The PDK used here is ASAP7 with modified .lib files: the timing, capacitance and power values were changed, while the .lef, .gds and wire RC files are unchanged. All results below are for the modified .lib, and differ from what the original PDK gives.

## config.mk

```make
export PLATFORM = asap7
export DESIGN_NAME = speaker_tone_driver
export DESIGN_NICKNAME = d
export VERILOG_FILES = /design/src/rtl/speaker_tone_driver.sv
export SDC_FILE = /design/constraint.sdc
export NUM_CORES = 1
export LEC_CHECK = 0
export BUFFER_PORTS_ARGS = -buffer_cell BUFx4_ASAP7_75t_R
export CAP_MARGIN = 0
export CORE_UTILIZATION = 55
export CORNER = TC
export DETAILED_ROUTE_END_ITERATION = 10
export GPL_ROUTABILITY_DRIVEN = 0
export PLACE_DENSITY = 0.83
export SYNTH_ARGS = -nofsm -noshare
export SYNTH_HDL_FRONTEND = slang
export SYNTH_SLANG_ARGS = --single-unit
export TC_NLDM_LIB_FILES = /design/modified/asap7sc7p5t_AO_RVT_TT_nldm_211120.lib /design/modified/asap7sc7p5t_INVBUF_RVT_TT_nldm_220122.lib /design/modified/asap7sc7p5t_OA_RVT_TT_nldm_211120.lib /design/modified/asap7sc7p5t_SIMPLE_RVT_TT_nldm_211120.lib /design/modified/asap7sc7p5t_SEQ_RVT_TT_nldm_220123.lib
```

## constraint.sdc

```tcl
# times in ps, capacitances in fF
create_clock -name clk -period 350 [get_ports clk]
set_input_delay 70 -clock clk [delete_from_list [all_inputs] [get_ports clk]]
set_output_delay 70 -clock clk [all_outputs]
set_load 1 [all_outputs]
```

## src/rtl/speaker_tone_driver.sv

```systemverilog
// rtl/speaker_tone_driver.sv - priority-decoded three-channel beep/gap square-wave speaker driver
module speaker_tone_driver #(
    parameter int TONE_HALF_0  = 12500,
    parameter int TONE_HALF_1  = 10000,
    parameter int TONE_HALF_2  = 8333,
    parameter int BEEP_ON_CYC  = 2500000,
    parameter int BEEP_OFF_CYC = 2500000
) (
    input  logic       clk,
    input  logic       rst_n,
    input  logic       ena,
    input  logic [2:0] spk_req,
    output logic [2:0] spk_out,
    output logic       busy,
    output logic [1:0] active_ch
);

    localparam int MAX_HALF_01 = (TONE_HALF_0 > TONE_HALF_1) ? TONE_HALF_0 : TONE_HALF_1;
    localparam int MAX_HALF    = (MAX_HALF_01 > TONE_HALF_2) ? MAX_HALF_01 : TONE_HALF_2;
    localparam int MAX_BEEP    = (BEEP_ON_CYC > BEEP_OFF_CYC) ? BEEP_ON_CYC : BEEP_OFF_CYC;
    localparam int TW          = $clog2(MAX_HALF + 1);
    localparam int BW          = $clog2(MAX_BEEP + 1);

    localparam logic [BW-1:0] ON_LAST  = BW'(BEEP_ON_CYC - 1);
    localparam logic [BW-1:0] OFF_LAST = BW'(BEEP_OFF_CYC - 1);

    localparam logic [1:0] S_IDLE     = 2'd0;
    localparam logic [1:0] S_BEEP_ON  = 2'd1;
    localparam logic [1:0] S_BEEP_OFF = 2'd2;

    logic [1:0]    state;
    logic [BW-1:0] beep_cnt;
    logic [TW-1:0] tone_cnt;
    logic [1:0]    req_ch;
    logic [TW-1:0] half_last;

    function automatic logic [2:0] onehot(input logic [1:0] ch);
        return 3'b001 << ch;
    endfunction

    // Lowest set request index wins.
    always_comb begin
        req_ch = 2'd2;
        if (spk_req[0])
            req_ch = 2'd0;
        else if (spk_req[1])
            req_ch = 2'd1;
    end

    always_comb begin
        half_last = TW'(TONE_HALF_2 - 1);
        if (active_ch == 2'd0)
            half_last = TW'(TONE_HALF_0 - 1);
        else if (active_ch == 2'd1)
            half_last = TW'(TONE_HALF_1 - 1);
    end

    always_ff @(posedge clk or negedge rst_n) begin
        if (!rst_n) begin
            state     <= S_IDLE;
            spk_out   <= 3'b000;
            busy      <= 1'b0;
            active_ch <= 2'd3;
            beep_cnt  <= '0;
            tone_cnt  <= '0;
        end else if (!ena) begin
            state     <= S_IDLE;
            spk_out   <= 3'b000;
            busy      <= 1'b0;
            active_ch <= 2'd3;
            beep_cnt  <= '0;
            tone_cnt  <= '0;
        end else begin
            case (state)
                S_IDLE: begin
                    if (|spk_req) begin
                        state     <= S_BEEP_ON;
                        active_ch <= req_ch;
                        busy      <= 1'b1;
                        spk_out   <= onehot(req_ch);
                        beep_cnt  <= '0;
                        tone_cnt  <= '0;
                    end
                end
                S_BEEP_ON: begin
                    if (beep_cnt == ON_LAST) begin
                        state    <= S_BEEP_OFF;
                        spk_out  <= 3'b000;
                        beep_cnt <= '0;
                        tone_cnt <= '0;
                    end else begin
                        beep_cnt <= beep_cnt + 1'b1;
                        if (tone_cnt == half_last) begin
                            tone_cnt <= '0;
                            spk_out  <= spk_out ^ onehot(active_ch);
                        end else begin
                            tone_cnt <= tone_cnt + 1'b1;
                        end
                    end
                end
                S_BEEP_OFF: begin
                    if (beep_cnt == OFF_LAST) begin
                        beep_cnt <= '0;
                        tone_cnt <= '0;
                        // Requests are only re-sampled here, so a channel never switches mid-beep.
                        if (|spk_req) begin
                            state     <= S_BEEP_ON;
                            active_ch <= req_ch;
                            spk_out   <= onehot(req_ch);
                        end else begin
                            state     <= S_IDLE;
                            busy      <= 1'b0;
                            active_ch <= 2'd3;
                        end
                    end else begin
                        beep_cnt <= beep_cnt + 1'b1;
                    end
                end
                default: begin
                    state     <= S_IDLE;
                    spk_out   <= 3'b000;
                    busy      <= 1'b0;
                    active_ch <= 2'd3;
                    beep_cnt  <= '0;
                    tone_cnt  <= '0;
                end
            endcase
        end
    end

endmodule

```

## asap7_excerpts/config.mk

```make
# Some lines of asap7/config.mk
# A value set with ?= is a default, which the design's own settings replace.
export DONT_USE_CELLS          = *x1p*_ASAP7* *xp*_ASAP7*
export DONT_USE_CELLS          += SDF* ICG*
export MIN_ROUTING_LAYER       ?= M2
export MIN_CLK_ROUTING_LAYER   ?= M4
export MAX_ROUTING_LAYER       ?= M7
```

## asap7_excerpts/tech.lef

```lef
# Some lines of asap7/lef/asap7_tech_1x_201209.lef
LAYER M1
  TYPE ROUTING ;
  DIRECTION VERTICAL ;
  PITCH 0.036 ;
  WIDTH 0.018 ;
END M1
LAYER M2
  TYPE ROUTING ;
  DIRECTION HORIZONTAL ;
  WIDTH 0.018 ;
  PITCH 0.045 0.036 ;
END M2
LAYER M3
  TYPE ROUTING ;
  DIRECTION VERTICAL ;
  PITCH 0.036 ;
  WIDTH 0.018 ;
END M3
LAYER M4
  TYPE ROUTING ;
  DIRECTION HORIZONTAL ;
  PITCH 0.048 ;
  WIDTH 0.024 ;
END M4
LAYER M5
  TYPE ROUTING ;
  DIRECTION VERTICAL ;
  PITCH 0.048 ;
  WIDTH 0.024 ;
END M5
LAYER M6
  TYPE ROUTING ;
  DIRECTION HORIZONTAL ;
  PITCH 0.064 ;
  WIDTH 0.032 ;
END M6
LAYER M7
  TYPE ROUTING ;
  DIRECTION VERTICAL ;
  PITCH 0.064 ;
  WIDTH 0.032 ;
  TYPE ROUTING ;
  DIRECTION VERTICAL ;
END M7
# Some lines of asap7/lef/asap7sc7p5t_28_R_1x_220121a.lef
SITE asap7sc7p5t
  CLASS CORE ;
  SIZE 0.054 BY 0.270 ;
END asap7sc7p5t
```

## asap7_excerpts/setRC.tcl

```tcl
# Some lines of asap7/setRC.tcl
# Resistance in kohm and capacitance in fF, per um of wire. Final timing uses extracted values instead.
set_layer_rc -layer M2 -resistance 4.62311E-02 -capacitance 1.84542E-01
set_layer_rc -layer M3 -resistance 3.63251E-02 -capacitance 1.53955E-01
set_layer_rc -layer M4 -resistance 2.03083E-02 -capacitance 1.89434E-01
set_layer_rc -layer M5 -resistance 1.93005E-02 -capacitance 1.71593E-01
set_layer_rc -layer M6 -resistance 1.18619E-02 -capacitance 1.76146E-01
set_layer_rc -layer M7 -resistance 1.25311E-02 -capacitance 1.47030E-01
set_wire_rc -signal -resistance 3.23151E-02 -capacitance 1.73323E-01
set_wire_rc -clock -resistance 5.13971E-02 -capacitance 1.44549E-01
```

## asap7_excerpts/modified/cells.lib

```liberty
/* Modified .lib (not the original ASAP7 values) */
/* Excerpt of the modified library that the flow read. It holds, for a selection of cell families,
   the type with the most total area after synthesis of the first run. Some cells of the worst setup
   path after layout of the first run are included. Delay tables are given for some arcs of that
   path, cut to the rows and columns near its slews and loads. Where several tables fit an arc's
   edges, the slowest sets its delay; tables that set no delay on this path are left out. The other
   tables are samples, cut to their first index points. Units and nominal conditions, the same in
   each file, are given once. Everything else is left out. */
/* /design/modified/asap7sc7p5t_AO_RVT_TT_nldm_211120.lib (modified) */
library (asap7sc7p5t_AO_RVT_TT_nldm_211120) {
  delay_model : table_lookup;
  capacitive_load_unit (1,ff);
  leakage_power_unit : "1pW";
  time_unit : "1ps";
  voltage_unit : "1V";
  input_threshold_pct_fall : 50;
  input_threshold_pct_rise : 50;
  nom_voltage : 0.7;
  output_threshold_pct_fall : 50;
  output_threshold_pct_rise : 50;
  slew_lower_threshold_pct_fall : 10;
  slew_lower_threshold_pct_rise : 10;
  slew_upper_threshold_pct_fall : 90;
  slew_upper_threshold_pct_rise : 90;
  lu_table_template (delay_template_7x7_x1) {
    variable_1 : input_net_transition;
    variable_2 : total_output_net_capacitance;
  }
  cell (AO21x1_ASAP7_75t_R) {
    area : 0.08748;
    leakage_power () {
      value : 179.573;
    }
    pin (Y) {
      direction : output;
      function : "(A1 * A2) + (B)";
      timing () {
        related_pin : "A1";
        timing_sense : positive_unate;
        timing_type : combinational;
        cell_fall (delay_template_7x7_x1) {
          index_1 ("10, 20, 40");
          index_2 ("0.72, 1.44, 2.88");
          values ( \
            "21.3802, 24.4523, 29.7738", \
            "24.6716, 27.7318, 33.0564", \
            "30.2188, 33.3832, 38.7802" \
          );
        }
      }
    }
    pin (A1) {
      direction : input;
      capacitance : 0.528224;
    }
    pin (A2) {
      direction : input;
      capacitance : 0.541519;
    }
    pin (B) {
      direction : input;
      capacitance : 0.5422;
    }
  }
}
/* /design/modified/asap7sc7p5t_INVBUF_RVT_TT_nldm_220122.lib (modified) */
library (asap7sc7p5t_INVBUF_RVT_TT_nldm_211120) {
  lu_table_template (delay_template_7x7_x1) {
    variable_1 : input_net_transition;
    variable_2 : total_output_net_capacitance;
  }
  cell (BUFx2_ASAP7_75t_R) {
    area : 0.0729;
    leakage_power () {
      value : 99.591;
    }
    pin (Y) {
      direction : output;
      function : "A";
    }
    pin (A) {
      direction : input;
      capacitance : 0.502222;
    }
  }
  cell (BUFx3_ASAP7_75t_R) {
    area : 0.08748;
    pin (Y) {
      direction : output;
      function : "A";
      timing () {
        related_pin : "A";
        timing_sense : positive_unate;
        timing_type : combinational;
        cell_fall (delay_template_7x7_x1) {
          index_1 ("20, 40, 80");
          index_2 ("2.88, 5.76");
          values ( \
            "20.6009, 23.7769", \
            "25.974, 29.2552", \
            "33.4115, 36.8841" \
          );
        }
      }
    }
    pin (A) {
      direction : input;
      capacitance : 0.591815;
    }
  }
  cell (INVx1_ASAP7_75t_R) {
    area : 0.04374;
    leakage_power () {
      value : 45.5313;
    }
    pin (Y) {
      direction : output;
      function : "!A";
      timing () {
        related_pin : "A";
        timing_sense : negative_unate;
        timing_type : combinational;
        cell_rise (delay_template_7x7_x1) {
          index_1 ("5, 10, 20");
          index_2 ("0.72, 1.44");
          values ( \
            "6.49272, 9.25077", \
            "8.1774, 10.9189", \
            "10.8976, 14.3525" \
          );
        }
      }
    }
    pin (A) {
      direction : input;
      capacitance : 0.787309;
    }
  }
}
/* /design/modified/asap7sc7p5t_OA_RVT_TT_nldm_211120.lib (modified) */
library (asap7sc7p5t_OA_RVT_TT_nldm_211120) {
  lu_table_template (delay_template_7x7_x1) {
    variable_1 : input_net_transition;
    variable_2 : total_output_net_capacitance;
  }
  power_lut_template (power_template_7x7_x1) {
    variable_1 : input_transition_time;
    variable_2 : total_output_net_capacitance;
  }
  cell (OA31x2_ASAP7_75t_R) {
    area : 0.2187;
    pin (Y) {
      direction : output;
      function : "(A1 * B1) + (A2 * B1) + (A3 * B1)";
      timing () {
        related_pin : "A3";
        timing_sense : positive_unate;
        timing_type : combinational;
        cell_fall (delay_template_7x7_x1) {
          index_1 ("5, 10, 20");
          index_2 ("1.44, 2.88");
          values ( \
            "29.6325, 34.0532", \
            "31.1567, 35.5919", \
            "34.7134, 39.1277" \
          );
        }
      }
    }
    pin (A1) {
      direction : input;
      capacitance : 1.0052;
    }
    pin (A2) {
      direction : input;
      capacitance : 1.0104;
    }
    pin (A3) {
      direction : input;
      capacitance : 1.21255;
    }
    pin (B1) {
      direction : input;
      capacitance : 0.572052;
    }
  }
  cell (OAI21x1_ASAP7_75t_R) {
    area : 0.11664;
    leakage_power () {
      value : 168.102;
    }
    pin (Y) {
      direction : output;
      function : "(!A1 * !A2) + (!B)";
      internal_power () {
        related_pin : "B";
        when : "(!A1 * A2)";
        rise_power (power_template_7x7_x1) {
          index_1 ("5, 10");
          index_2 ("0.72, 1.44, 2.88");
          values ( \
            "0.282213, 0.285244, 0.290115", \
            "0.273993, 0.279483, 0.281478" \
          );
        }
      }
    }
    pin (A1) {
      direction : input;
      capacitance : 1.26814;
    }
    pin (A2) {
      direction : input;
      capacitance : 1.08585;
    }
    pin (B) {
      direction : input;
      capacitance : 1.42579;
    }
  }
}
/* /design/modified/asap7sc7p5t_SIMPLE_RVT_TT_nldm_211120.lib (modified) */
library (asap7sc7p5t_SIMPLE_RVT_TT_nldm_211120) {
  lu_table_template (delay_template_7x7_x1) {
    variable_1 : input_net_transition;
    variable_2 : total_output_net_capacitance;
  }
  power_lut_template (power_template_7x7_x1) {
    variable_1 : input_transition_time;
    variable_2 : total_output_net_capacitance;
  }
  cell (AND2x2_ASAP7_75t_R) {
    area : 0.08748;
    pin (Y) {
      direction : output;
      function : "(A * B)";
      timing () {
        related_pin : "B";
        timing_sense : positive_unate;
        timing_type : combinational;
        cell_rise (delay_template_7x7_x1) {
          index_1 ("10, 20");
          index_2 ("1.44, 2.88");
          values ( \
            "16.4128, 19.225", \
            "18.7903, 21.5817" \
          );
        }
      }
    }
    pin (A) {
      direction : input;
      capacitance : 0.434993;
    }
    pin (B) {
      direction : input;
      capacitance : 0.47369;
    }
  }
  cell (AND3x1_ASAP7_75t_R) {
    area : 0.08748;
    leakage_power () {
      value : 114.866;
    }
    pin (Y) {
      direction : output;
      function : "(A * B * C)";
      internal_power () {
        related_pin : "C";
        rise_power (power_template_7x7_x1) {
          index_1 ("5, 10, 20");
          index_2 ("0.72, 1.44, 2.88");
          values ( \
            "0.0923038, 0.0963302, 0.100658", \
            "0.0892685, 0.0931104, 0.097464", \
            "0.0847936, 0.0882794, 0.090442" \
          );
        }
      }
    }
    pin (A) {
      direction : input;
      capacitance : 0.53078;
    }
    pin (B) {
      direction : input;
      capacitance : 0.497714;
    }
    pin (C) {
      direction : input;
      capacitance : 0.497061;
    }
  }
  cell (MAJx2_ASAP7_75t_R) {
    area : 0.13122;
    leakage_power () {
      value : 171.078;
    }
    pin (Y) {
      direction : output;
      function : "(A * B) + (A * C) + (B * C)";
      timing () {
        related_pin : "A";
        timing_sense : positive_unate;
        timing_type : combinational;
        cell_rise (delay_template_7x7_x1) {
          index_1 ("5, 10, 20");
          index_2 ("1.44, 2.88");
          values ( \
            "19.1897, 22.5949", \
            "20.496, 23.8944", \
            "23.3604, 26.7455" \
          );
        }
      }
    }
    pin (A) {
      direction : input;
      capacitance : 0.633475;
    }
    pin (B) {
      direction : input;
      capacitance : 1.19537;
    }
    pin (C) {
      direction : input;
      capacitance : 1.01655;
    }
  }
  cell (NAND2x1_ASAP7_75t_R) {
    area : 0.08748;
    leakage_power () {
      value : 93.9726;
    }
    pin (Y) {
      direction : output;
      function : "(!A) + (!B)";
      timing () {
        related_pin : "A";
        timing_sense : negative_unate;
        timing_type : combinational;
        cell_rise (delay_template_7x7_x1) {
          index_1 ("5, 10, 20");
          index_2 ("0.72, 1.44, 2.88");
          values ( \
            "7.36774, 9.47232, 13.5772", \
            "8.58567, 10.7593, 14.8505", \
            "11.183, 13.3157, 17.4576" \
          );
        }
      }
    }
    pin (A) {
      direction : input;
      capacitance : 1.26743;
    }
    pin (B) {
      direction : input;
      capacitance : 1.26762;
    }
  }
  cell (NOR2x1_ASAP7_75t_R) {
    area : 0.08748;
    leakage_power () {
      value : 108.323;
    }
    pin (Y) {
      direction : output;
      function : "(!A * !B)";
      timing () {
        related_pin : "A";
        timing_sense : negative_unate;
        timing_type : combinational;
        cell_rise (delay_template_7x7_x1) {
          index_1 ("5, 10, 20");
          index_2 ("0.72, 1.44, 2.88");
          values ( \
            "11.4902, 14.9637, 21.8065", \
            "13.3517, 16.8526, 23.731", \
            "16.3073, 20.2029, 27.1182" \
          );
        }
      }
    }
    pin (A) {
      direction : input;
      capacitance : 1.0314;
    }
    pin (B) {
      direction : input;
      capacitance : 1.0477;
    }
  }
  cell (OR3x1_ASAP7_75t_R) {
    area : 0.08748;
    leakage_power () {
      value : 130.398;
    }
    pin (Y) {
      direction : output;
      function : "(A) + (B) + (C)";
    }
    pin (A) {
      direction : input;
      capacitance : 0.556018;
    }
    pin (B) {
      direction : input;
      capacitance : 0.519878;
    }
    pin (C) {
      direction : input;
      capacitance : 0.520147;
    }
  }
  cell (OR5x1_ASAP7_75t_R) {
    area : 0.11664;
    pin (Y) {
      direction : output;
      function : "(A) + (B) + (C) + (D) + (E)";
      timing () {
        related_pin : "E";
        timing_sense : positive_unate;
        timing_type : combinational;
        cell_fall (delay_template_7x7_x1) {
          index_1 ("20, 40");
          index_2 ("1.44, 2.88");
          values ( \
            "40.2351, 45.7678", \
            "42.7008, 48.2256" \
          );
        }
      }
    }
    pin (A) {
      direction : input;
      capacitance : 0.485661;
    }
    pin (B) {
      direction : input;
      capacitance : 0.441487;
    }
    pin (C) {
      direction : input;
      capacitance : 0.439926;
    }
    pin (D) {
      direction : input;
      capacitance : 0.440518;
    }
    pin (E) {
      direction : input;
      capacitance : 0.475587;
    }
  }
  cell (TIEHIx1_ASAP7_75t_R) {
    area : 0.04374;
    leakage_power () {
      value : 0.797918;
    }
    pin (H) {
      direction : output;
      function : "1";
    }
  }
  cell (XOR2x2_ASAP7_75t_R) {
    area : 0.16038;
    leakage_power () {
      value : 191.436;
    }
    pin (Y) {
      direction : output;
      function : "(A * !B) + (!A * B)";
      timing () {
        related_pin : "B";
        timing_sense : negative_unate;
        timing_type : combinational;
        when : "A";
        cell_rise (delay_template_7x7_x1) {
          index_1 ("10, 20, 40, 80");
          index_2 ("1.44, 2.88");
          values ( \
            "44.2146, 49.1045", \
            "48.6838, 53.5731", \
            "56.2643, 61.2384", \
            "67.0821, 71.9686" \
          );
        }
      }
    }
    pin (A) {
      direction : input;
      capacitance : 0.893212;
    }
    pin (B) {
      direction : input;
      capacitance : 0.94287;
    }
  }
}
/* /design/modified/asap7sc7p5t_SEQ_RVT_TT_nldm_220123.lib (modified) */
library (asap7sc7p5t_SEQ_RVT_TT_nldm_220123) {
  lu_table_template (delay_template_7x7) {
    variable_1 : input_net_transition;
    variable_2 : total_output_net_capacitance;
  }
  power_lut_template (passive_power_template_7x1) {
    variable_1 : input_transition_time;
  }
  cell (DFFASRHQNx1_ASAP7_75t_R) {
    area : 0.37908;
    leakage_power () {
      value : 207.76;
    }
    pin (QN) {
      direction : output;
      function : "IQN";
      timing () {
        related_pin : "CLK";
        timing_sense : non_unate;
        timing_type : rising_edge;
        cell_fall (delay_template_7x7) {
          index_1 ("10, 20, 40, 80");
          index_2 ("0.72, 1.44, 2.88");
          values ( \
            "70.2361, 77.8153, 89.629", \
            "74.6008, 82.182, 93.9981", \
            "81.9562, 89.5465, 101.366", \
            "92.6147, 100.23, 112.053" \
          );
        }
      }
    }
    pin (CLK) {
      direction : input;
      capacitance : 0.513818;
      internal_power () {
        when : "(!D * !RESETN * !SETN * !QN)";
        rise_power (passive_power_template_7x1) {
          index_1 ("5, 10");
          values ( \
            "0.283035, 0.279954" \
          );
        }
      }
    }
    pin (D) {
      direction : input;
      capacitance : 0.623464;
    }
    pin (RESETN) {
      direction : input;
      capacitance : 0.821167;
    }
    pin (SETN) {
      direction : input;
      capacitance : 1.19819;
    }
    ff (IQN,IQNN) {
      clear : "!SETN";
      clocked_on : "CLK";
      next_state : "!D";
      preset : "!RESETN";
    }
  }
}
```

(results with the modified .lib)
### Use of the excerpt's cells after synthesis of the first run

Instances and area:

| library cell | number | area of all instances (um^2) |
|---|---|---|
| DFFASRHQNx1 | 44 | 16.680 |
| AND3x1 | 28 | 2.449 |
| OAI21x1 | 17 | 1.983 |
| NAND2x1 | 21 | 1.837 |
| AND2x2 | 20 | 1.750 |
| OR3x1 | 19 | 1.662 |
| XOR2x2 | 10 | 1.604 |
| AO21x1 | 14 | 1.225 |
| OA31x2 | 4 | 0.875 |
| INVx1 | 19 | 0.831 |
| BUFx2 | 10 | 0.729 |
| OR5x1 | 6 | 0.700 |
| NOR2x1 | 7 | 0.612 |
| MAJx2 | 1 | 0.131 |
| BUFx3 | 1 | 0.087 |
| TIEHIx1 | 1 | 0.044 |
| types not in the excerpt (18) | 55 | 6.561 |
| all cells | 277 | 39.760 |

### Worst setup path after layout of the first run, arc by arc

Extracted parasitics: loads include the wires, and delays are computed at the effective capacitance, not at the whole load.

| start of the path | value |
|---|---|
| path kind | reg2reg |
| launch clock arrival | 47.0 ps |

Arcs:

| library cell | arc | transitions | input wire delay (ps) | input slew (ps) | load (fF) | cell delay (ps) |
|---|---|---|---|---|---|---|
| DFFASRHQNx1 | CLK->QN | rise->fall | 0.0 | 36.2 | 1.57 | 89.1 |
| OR5x1 | E->Y | fall->fall | 0.1 | 37.3 | 1.91 | 44.1 |
| OR5x2 | B->Y | fall->fall | 0.1 | 19.4 | 1.97 | 42.2 |
| OA31x2 | A3->Y | fall->fall | 0.1 | 16.6 | 2.63 | 37.1 |
| BUFx3 | A->Y | fall->fall | 0.2 | 22.1 | 3.17 | 21.4 |
| AO21x1 | A1->Y | fall->fall | 0.4 | 10.5 | 2.81 | 29.6 |
| XOR2x2 | B->Y | fall->rise | 0.2 | 24.4 | 0.61 | 47.5 |
| AND2x2 | B->Y | rise->rise | 0.0 | 11.9 | 0.68 | 15.4 |

| at the end point | value |
|---|---|
| data arrival time | 374.5 ps |
| required time | 379.8 ps |
| slack | 5.3 ps |

(results with the modified .lib)
==> impl_metrics.csv, run 1 <==
group,metric,value,unit
worst_setup_path,ff2ff_setup_slack,5,ps
worst_setup_path,critPathLaunchType,"flip-flop",
timing,slew_headroom,0.668,
logic_synthesis,synth_area,39.8,um2
route,postRouteAntennaNets,0,
power_and_ir_drop,p_leak,37.1,nW
route,avgRoutedWirePerCell,1.71,um
global_route,grt_max_degree,45,
cells_and_area,antenna_cells,0,
clock_network,cts_buffers,5,
global_route,grt_first_pass_wirelength,1230,um
timing,fmax,2900,MHz
clock_network,cts-root-buf,"BUFx2",
placement,port_buffers,11,
cells_and_area,syn_to_final_growth,19.1,%
worst_setup_path,worstPathMaxFanout,4,
cells_and_area,num-nets-final,368,
hold_path,hold_class,"input port to async pin",
global_route,overflow,0,
global_route,use_m2,0.178,
worst_setup_path,critical_path_class,"flip-flop to flip-flop",
outcome,status,"complete, no violations",
die,chipHeight,10.5,um
die,num_rows,31,
worst_setup_path,end_kind,"flip-flop",
logic_synthesis,yosysWarnings,1,
die,die_w,10.5,um
global_route,m4_usage,0.0176,
timing,fin_worst_skew,5.10,ps
power_and_ir_drop,powerDensity,8450,nW/um2
global_route,use_m3,0.194,
route,drt_iter0_markers,31,
logic_synthesis,seq_area_frac_synth,0.420,
route,routed_wl,728,um
logic_synthesis,ys_ff_latch,44,
clock_network,cts_setup_buffers,0,
timing,slew_violations,0,
route,route.detailed.drc,0,
clock_network,clock_latency,48,ps
logic_synthesis,avgSynthCellArea,0.144,um2
worst_setup_path,cp.required,380,ps
run,maxCapViolations,0,
clock_network,cts_buffer_depth,2,
route,vias,2905,
timing,min_period,345,ps
global_route,gr-max-usage-layer,"M3",
cells_and_area,n_fill_cell,402,
cells_and_area,fin_cells,425,
global_route,grt_pass1_vias,2747,
placement,dp.final_hpwl,554,um
placement,dp.cells,417,
clock_network,htreeDepth,2,
global_route,gr-usage-all-layers,0.0850,
power_and_ir_drop,fin_total_pwr,0.400,mW
clock_network,clock_sinks,44,
logic_synthesis,synthCells,277,
logic_synthesis,ys_types,34,
clock_network,cts_tree,"built",
cells_and_area,layout-drive-gt1-share,0.322,
die,die_area,110,um2
timing,post-route-period-util,0.985,
die,initial_core_util,0.564,
route,viasPerCell,6.84,
timing,worst_slew_pin_slew,106,ps
die,ios,12,
route,dr.pass1.iters,3,
timing,setup_viol,0,
die,core_area,70.5,um2
clock_network,cts.clk_slew.worst_paths,38,ps
power_and_ir_drop,ir_worst_vdd,2.64,mV
worst_setup_path,arrival,374,ps
timing,rsz0062_at_grt,"false",
timing,hold_violations,0,
-- per-stage QoR --
| step | setup WS [ps] | setup TNS (ps) | utilization | cell area (um2) | hold WS [ps] |
|---|---|---|---|---|---|
| 2_1_floorplan | -28.0 | -96.2 | - | 41.7 | 35.3 |
| 5_1_grt | 0.111 | 0 | 0.672 | 47.4 | 14.4 |
| 3_3_place_gp | 15.8 | 0 | 0.662 | 46.7 | 81.2 |
| 3_5_place_dp | 9.48 | 0 | 0.662 | 46.7 | 80.9 |
| 6_report | 5.34 | 0 | 0.672 | 47.4 | 14.7 |
| 4_1_cts | 2.58 | 0 | 0.671 | 47.3 | 17.2 |
-- power breakdown --
group,total (mW),internal [mW],switching [mW],leakage [nW]
Clock,0.0767,0.0243,0.0524,0.440
Combinational,0.190,0.0836,0.106,32.1
Sequential,0.134,0.122,0.0119,4.62
Total,0.400,0.230,0.171,37.1
-- cell usage after synthesis --
library cell	n	area share
OA22x2	1	0.0037
XOR2x2	10	0.040
OR4x1	10	0.026
OR5x1	6	0.018
OAI21x1	17	0.050
OA31x2	4	0.022
XNOR2x2	1	0.0040
TIEHIx1	1	0.0011
AO21x2	1	0.0026
INVx1	19	0.021
OR3x1	19	0.042
BUFx2	10	0.018
AO211x2	1	0.0059
AND3x1	28	0.062
AOI21x1	6	0.018
NOR3x1	2	0.0081
AND4x1	3	0.0077
AOI22x1	2	0.0073
NAND3x1	1	0.0040
MAJx2	1	0.0033
DFFASRHQNx1	44	0.42
NOR2x1	7	0.015
OA21x2	3	0.0077
AO32x1	2	0.0059
OR5x2	1	0.0033
OR2x2	10	0.022
BUFx3	1	0.0022
AOI211x1	2	0.0088
BUFx6f	2	0.0073
AND2x2	20	0.044
AO31x2	1	0.0059
NAND2x1	21	0.046
AO21x1	14	0.031
OA211x2	6	0.018
-- cells by family after synthesis --
logic type	synth area share
other	0.00110
and+or+nand+nor	0.297
buffers and inverters	0.0488
AOI/OAI and AO/OA	0.186
adders and majority gates	0.00330
DFF	0.420
xor gates and xnor gates	0.0444
-- timing repair --
action	CTS	global route
hold endpoints to repair	0	0
hold buffers	0	0
endpoints found under the setup margin	0	4
resized for setup	0	2
-- final timing paths --
kind | start | endpoint | cells after the start
max | beep_cnt[4] | tone_cnt[9] | 7
max in group asynchronous | rst_n | active_ch[0] | 1
min reg2reg | beep_cnt[18] | beep_cnt[18] | 2
min | rst_n | tone_cnt[0] | 1
max reg2reg | beep_cnt[4] | tone_cnt[9] | 7
min in group clk | spk_req[1] | spk_out[2] | 3
-- registers in the layout (all words and copies together) (netlist names) --
name	flops
spk_out	3
busy	1
beep_cnt	22
state	2
active_ch	2
tone_cnt	14
-- critical path: stages, from the launching register on --
cell and delay, ps:
DFFASRHQNx1 89, OR5x1 44, OR5x2 42, OA31x2 37
BUFx3 21, AO21x1 30, XOR2x2 48, AND2x2 15
-- routing by layer --
layer	vias up	routed length [um]
M6	0	0
M7	-	0
M4	15	58
M1	1102	-
M5	0	12
M3	173	410
M2	1615	246
-- final cells by class --
class                   count  area, um2  area share
flip-flops and latches     44       16.7       0.352
inverters                  19      0.831      0.0175
clock inverters             2      0.117     0.00246
repair buffers             48       4.42      0.0933
multi-input cells         200       21.1       0.446
tie cells                  44       1.92      0.0406
clock buffers               6      0.481      0.0102
well taps                  62       1.81      0.0382
-- cell usage in the layout (no fill, tap or decap), types with 2 or more instances in the layout --
cell type / instances
AND3x1: 28
AND4x1: 3
BUFx3: 36
AO21x2: 2
OR3x1: 19
INVx2: 2
BUFx2: 5
AOI211x1: 2
OR2x2: 10
OA21x2: 3
OA211x2: 6
OR5x1: 6
OA31x2: 4
BUFx4: 11
NAND2x1: 21
AO21x1: 13
AO32x1: 2
OR4x1: 10
DFFASRHQNx1: 44
AOI22x1: 2
OAI21x1: 17
XOR2x2: 10
NOR3x1: 2
INVx1: 19
NOR2x1: 7
AND2x2: 20
TIEHIx1: 44
AOI21x1: 6
No activity file was read; power rests on OpenSTA's default activity.
==> run 2: changes to the inputs <==
--- a/config.mk
+++ b/config.mk
@@ -6,12 +6,12 @@
 export NUM_CORES = 1
 export LEC_CHECK = 0
 export BUFFER_PORTS_ARGS = -buffer_cell BUFx4_ASAP7_75t_R
-export CAP_MARGIN = 0
+export CAP_MARGIN = 20
 export CORE_UTILIZATION = 55
 export CORNER = TC
 export DETAILED_ROUTE_END_ITERATION = 10
 export GPL_ROUTABILITY_DRIVEN = 0
-export PLACE_DENSITY = 0.83
+export PLACE_DENSITY = 0.8
 export SYNTH_ARGS = -nofsm -noshare
 export SYNTH_HDL_FRONTEND = slang
 export SYNTH_SLANG_ARGS = --single-unit
==> constraint.sdc (replaced) <==
# times in ps, capacitances in fF
create_clock -name clk -period 435 [get_ports clk]
set_input_delay 87 -clock clk [delete_from_list [all_inputs] [get_ports clk]]
set_output_delay 87 -clock clk [all_outputs]
set_load 1 [all_outputs]
(results with the modified .lib)
==> run 2 against run 1 <==
Compared with the run above:
- clock power is 43% higher
- setup slack improved by 48 ps
- combinational power down 29%
- register-to-register slack improved by 48 ps
- critical path type unchanged
==> impl_metrics.csv, run 2 (synthesis gave the netlist of run 1 again) <==
group,metric,value,unit
power_and_ir_drop,powerDensity,7930,nW/um2
global_route,use_m3,0.174,
timing,rsz0062_at_grt,"false",
cells_and_area,regMostFlops,"beep_cnt",
clock_network,clock_sinks,44,
cells_and_area,num-nets-final,335,
timing,fmax,2620,MHz
timing,setup_slack,53.0,ps
global_route,grt_max_degree,45,
cells_and_area,layout-drive-gt1-share,0.252,
die,ios,12,
clock_network,cts.clk_slew.worst_paths,38,ps
run,maxCapViolations,0,
route,vias,2694,
die,die_w,10.5,um
die,initial_core_util,0.564,
die,chipHeight,10.5,um
worst_setup_path,critical_path_class,"flip-flop to flip-flop",
die,num_rows,31,
clock_network,cts_tree,"built",
cells_and_area,syn_to_final_growth,13.5,%
clock_network,cts_hold_buf,0,
cells_and_area,antenna_cells,0,
clock_network,htreeDepth,2,
timing,worst_slew_pin_slew,113,ps
die,die_area,110,um2
cells_and_area,fin_util,0.640,
worst_setup_path,arrival,412,ps
route,routed_wl,684,um
route,dr.pass1.iters,4,
route,route.detailed.drc,0,
power_and_ir_drop,fin_total_pwr,0.358,mW
worst_setup_path,cp.required,465,ps
clock_network,cts-root-buf,"BUFx2",
global_route,overflow,0,
global_route,gr-max-usage-layer,"M3",
power_and_ir_drop,ir_worst_vdd,2.34,mV
global_route,use_m2,0.172,
placement,dp.final_hpwl,519,um
outcome,status,"complete, no violations",
clock_network,cts_buffer_depth,2,
timing,min_period,382,ps
placement,dp.cells,384,
placement,port_buffers,11,
timing,setup_viol,0,
cells_and_area,seq_area,16.7,um2
cells_and_area,mostFrequentLayoutCells,"DFFASRHQNx1 (44), TIEHIx1 (44), AND3x1 (28)",
clock_network,cts_setup_buffers,0,
worst_setup_path,end_kind,"flip-flop",
clock_network,cts_buffers,5,
route,viasPerCell,6.87,
global_route,grt_pass1_vias,2568,
cells_and_area,fin_cells,392,
timing,slew_violations,0,
worst_setup_path,worstPathMaxFanout,9,
cells_and_area,largest_registers,"beep_cnt: 22 flops, tone_cnt: 14 flops, spk_out: 3 flops",
cells_and_area,multi_input_area,21.1,um2
route,postRouteAntennaNets,0,
clock_network,clock_latency,50,ps
cells_and_area,largest_reg_flops,22,
timing,slew_headroom,0.648,
timing,tns,0,ps
global_route,gr-usage-all-layers,0.0792,
cells_and_area,n_fill_cell,371,
global_route,m4_usage,0.0176,
worst_setup_path,critPathLaunchType,"flip-flop",
clock_network,cts_resized,0,
timing,fin_worst_skew,6.72,ps
die,core_area,70.5,um2
global_route,grt_first_pass_wirelength,1140,um
placement,pre_cts_slack,63.5,ps
timing,hold_violations,0,
route,drt_iter0_markers,56,
power_and_ir_drop,p_leak,33.3,nW
route,avgRoutedWirePerCell,1.74,um
hold_path,hold_class,"input port to async pin",
timing,post-route-period-util,0.878,
[run 2: worst paths after layout]
kind / startpoint / end / slack [ps] / depth (start not counted)
max: beep_cnt[2] / tone_cnt[2] / 53 / 6
max in group asynchronous: rst_n / active_ch[1] / 338 / 1
min: rst_n / tone_cnt[3] / 32 / 1
min reg2reg: spk_out[2] / spk_out[2] / 82 / 1
min in group clk: spk_req[1] / spk_out[2] / 52 / 3
max reg2reg: beep_cnt[2] / tone_cnt[2] / 53 / 6
[run 2: power breakdown]
part | leakage (nW) | switching (mW) | internal (mW)
combinational | 27.3 | 0.0773 | 0.0567
clock | 1.37 | 0.0443 | 0.0658
sequential | 4.62 | 0.0160 | 0.0980
total | 33.3 | 0.138 | 0.220
[run 2: per-layer routing]
metal	up-vias	wire, um
M1	1036	-
M2	1516	252
M3	130	376
M4	12	43
M5	0	11
M6	0	0
M7	-	0
[run 2: per-stage QoR]
stage / hold WS (ps) / instance area (um2)
2_1_floorplan: 52.3 / 41.6
3_3_place_gp: 82.8 / 43.8
3_5_place_dp: 83.8 / 43.8
4_1_cts: 34.5 / 45.1
5_1_grt: 32.3 / 45.1
6_report: 31.9 / 45.1
[run 2: layout make-up]
| cell class | instances | area share |
|---|---|---|
| Clock buffer | 8 | 0.0294 |
| Inverter | 19 | 0.0184 |
| Multi-Input combinational cell | 200 | 0.467 |
| Sequential cell | 44 | 0.370 |
| Tap cell | 62 | 0.0401 |
| Tie cell | 44 | 0.0426 |
| Timing Repair Buffer | 15 | 0.0326 |
[run 2: worst max-delay path, stage by stage (launching register included)]
cell and delay [ps]:
DFFASRHQNx1 99, OR5x1 44, OR5x2 46, OA31x2 48
AO21x1 52, XOR2x2 57, AND2x2 16
==> run 3: changes to the inputs <==
--- a/config.mk
+++ b/config.mk
@@ -11,7 +11,7 @@
 export CORNER = TC
 export DETAILED_ROUTE_END_ITERATION = 10
 export GPL_ROUTABILITY_DRIVEN = 0
-export PLACE_DENSITY = 0.8
+export PLACE_DENSITY = 0.83
 export SYNTH_ARGS = -nofsm -noshare
 export SYNTH_HDL_FRONTEND = slang
 export SYNTH_SLANG_ARGS = --single-unit
==> constraint.sdc (replaced) <==
# times in ps, capacitances in fF
create_clock -name clk -period 337 [get_ports clk]
set_input_delay 67.4 -clock clk [delete_from_list [all_inputs] [get_ports clk]]
set_output_delay 67.4 -clock clk [all_outputs]
set_load 1 [all_outputs]
(results with the modified .lib)
==> run 3 against run 2 <==
Compared with the run above:
- the run now ends with setup timing unresolved
- global-route usage increased by 0.64 points
- die area unchanged
- sequential cell count unchanged
- hold slack got worse by 23 ps
- first-iteration DRC count increased by 21%
- final cell count increased by 12%
- largest cell class unchanged
- highest routed layer unchanged
==> impl_metrics.csv, run 3 (synthesis gave the netlist of run 1 again) <==
group,metric,value,unit
route,route.detailed.drc,0,
power_and_ir_drop,powerDensity,9210,nW/um2
global_route,gr-usage-all-layers,0.0855,
timing,tns,-3.66,ps
worst_setup_path,critical_path_class,"flip-flop to flip-flop",
cells_and_area,regMostFlops,"beep_cnt",
cells_and_area,final_common_cell,"BUFx3",
worst_setup_path,critical-path-max-stage-delay,88,ps
global_route,grt_max_degree,45,
die,die_area,110,um2
timing,setup_viol,6,
placement,placed_area,47.3,um2
route,postRouteAntennaNets,0,
cells_and_area,layout-drive-gt1-share,0.354,
cells_and_area,largest_reg_flops,22,
worst_setup_path,path_cells,"OR5x1 > OR5x2 > BUFx3 > OA31x2 > OA211x2 > AO21x1 > AOI22x1",
global_route,grt_first_pass_wirelength,1230,um
timing,post-route-period-util,1.00,
route,vias,2882,
worst_setup_path,cp.required,362,ps
die,die_w,10.5,um
die,initial_core_util,0.564,
global_route,grt_pass1_vias,2713,
route,viasPerCell,6.58,
die,core_area,70.5,um2
clock_network,cts_tree,"built",
timing,hold_violations,0,
worst_setup_path,ff2ff_path_depth,7,
placement,port_buffers,11,
timing,worst_slew_pin_slew,108,ps
outcome,status,"finished with violations",
clock_network,htreeDepth,2,
worst_setup_path,critPathLaunchType,"flip-flop",
cells_and_area,largest_registers,"beep_cnt: 22 flops, tone_cnt: 14 flops, spk_out: 3 flops",
placement,dp.final_hpwl,565,um
worst_setup_path,ff2ff_setup_slack,-0.8,ps
die,num_rows,31,
cells_and_area,mostFrequentLayoutCells,"BUFx3 (48), DFFASRHQNx1 (44), TIEHIx1 (44)",
clock_network,cts_buffers,5,
clock_network,clock_sinks,44,
clock_network,clock_latency,49,ps
power_and_ir_drop,ir_worst_vdd,3.49,mV
power_and_ir_drop,p_leak,39.6,nW
worst_setup_path,crit_path_top_delay_cell,"DFFASRHQNx1",
cells_and_area,num-nets-final,381,
die,ios,12,
global_route,overflow,0,
clock_network,cts_buffer_depth,2,
worst_setup_path,arrival,363,ps
worst_setup_path,worstPathMaxFanout,3,
timing,fin_worst_skew,6.39,ps
worst_setup_path,cp.depth,7,
worst_setup_path,end_kind,"flip-flop",
hold_path,hold_class,"input port to async pin",
run,maxCapViolations,0,
die,chipHeight,10.5,um
route,avgRoutedWirePerCell,1.66,um
clock_network,cts_hold_buf,0,
timing,slew_headroom,0.663,
cells_and_area,antenna_cells,0,
route,routed_wl,729,um
timing,slew_violations,0,
worst_setup_path,cp_top_family,"compound AO/OA/AOI/OAI gates",
cells_and_area,syn_to_final_growth,23.1,%
route,dr.pass1.iters,3,
clock_network,cts-root-buf,"BUFx2",
worst_setup_path,path_buf_inv,1,
timing,setup_slack,-0.818,ps
timing,min_period,338,ps
route,drt_iter0_markers,68,
cells_and_area,finalInstanceArea,49.0,um2
outcome,violations,"setup timing",
timing,fmax,2960,MHz
clock_network,cts.clk_slew.worst_paths,43,ps
timing,rsz0062_at_grt,"true",
-- run 3: cell types whose count changed in the layout (fill, tap and decap cells not counted), sizes merged --
cell,change
INV,+2
BUF,+44
-- run 3: worst paths after layout --
check,from,to
max,beep_cnt[3],spk_out[2]
min,rst_n,tone_cnt[0]
max reg2reg,beep_cnt[3],spk_out[2]
min reg2reg,spk_out[2],spk_out[2]
max in group asynchronous,rst_n,active_ch[1]
min in group clk,spk_req[1],spk_out[2]
-- run 3: area by class of cell --
cell class                      count  area [um2]
Inverter                           19       0.831
Tie cell                           44        1.92
Clock inverter                      2       0.175
Tap cell                           62        1.81
Multi-Input combinational cell    200        21.2
Clock buffer                        6       0.685
Fill cell                         379        21.5
Timing Repair Buffer               61        5.61
Sequential cell                    44        16.7
-- run 3: metrics by stage --
stage	worst slack, ps	cells	power [mW]	util	hold WS (ps)
floorplan	-41.0	320	0.297	-	32.7
global placement	3.02	424	0.341	0.671	78.6
detailed placement	-2.01	424	0.343	0.671	77.9
CTS	-0.702	434	0.444	0.687	11.9
global route	-8.12	438	0.467	0.694	7.63
finish	-0.818	438	0.451	0.694	8.57
-- run 3: worst register-to-register path: stages, from the launching register on --
cell and delay (ps):
DFFASRHQNx1 88, OR5x1 44, OR5x2 42, BUFx3 18, OA31x2 31, OA211x2 44
AO21x1 31, AOI22x1 17
-- run 3: report_power, final --
group / internal (mW) / leakage (nW) / switching (mW) / total (mW)
combinational: 0.0951 / 34.2 / 0.114 / 0.209
sequential: 0.126 / 4.62 / 0.0119 / 0.138
clock: 0.0438 / 0.805 / 0.0597 / 0.104
total: 0.265 / 39.6 / 0.186 / 0.451
-- run 3: layer usage --
| metal | vias to the layer above | track usage | wire length (um) |
|---|---|---|---|
| M4 | 11 | 0.0202 | 61 |
| M1 | 1128 | - | - |
| M5 | 0 | 0.0187 | 11 |
| M2 | 1609 | 0.186 | 254 |
| M6 | 0 | 0 | 0 |
| M3 | 134 | 0.188 | 402 |
| M7 | - | 0 | 0 |
-- run 3: timing repair --
action                                  in CTS  in global routing
setup buffers                                2                  4
gates resized for setup                      3                  4
pin swaps                                    3                  4
endpoints found under the setup margin       5                 19
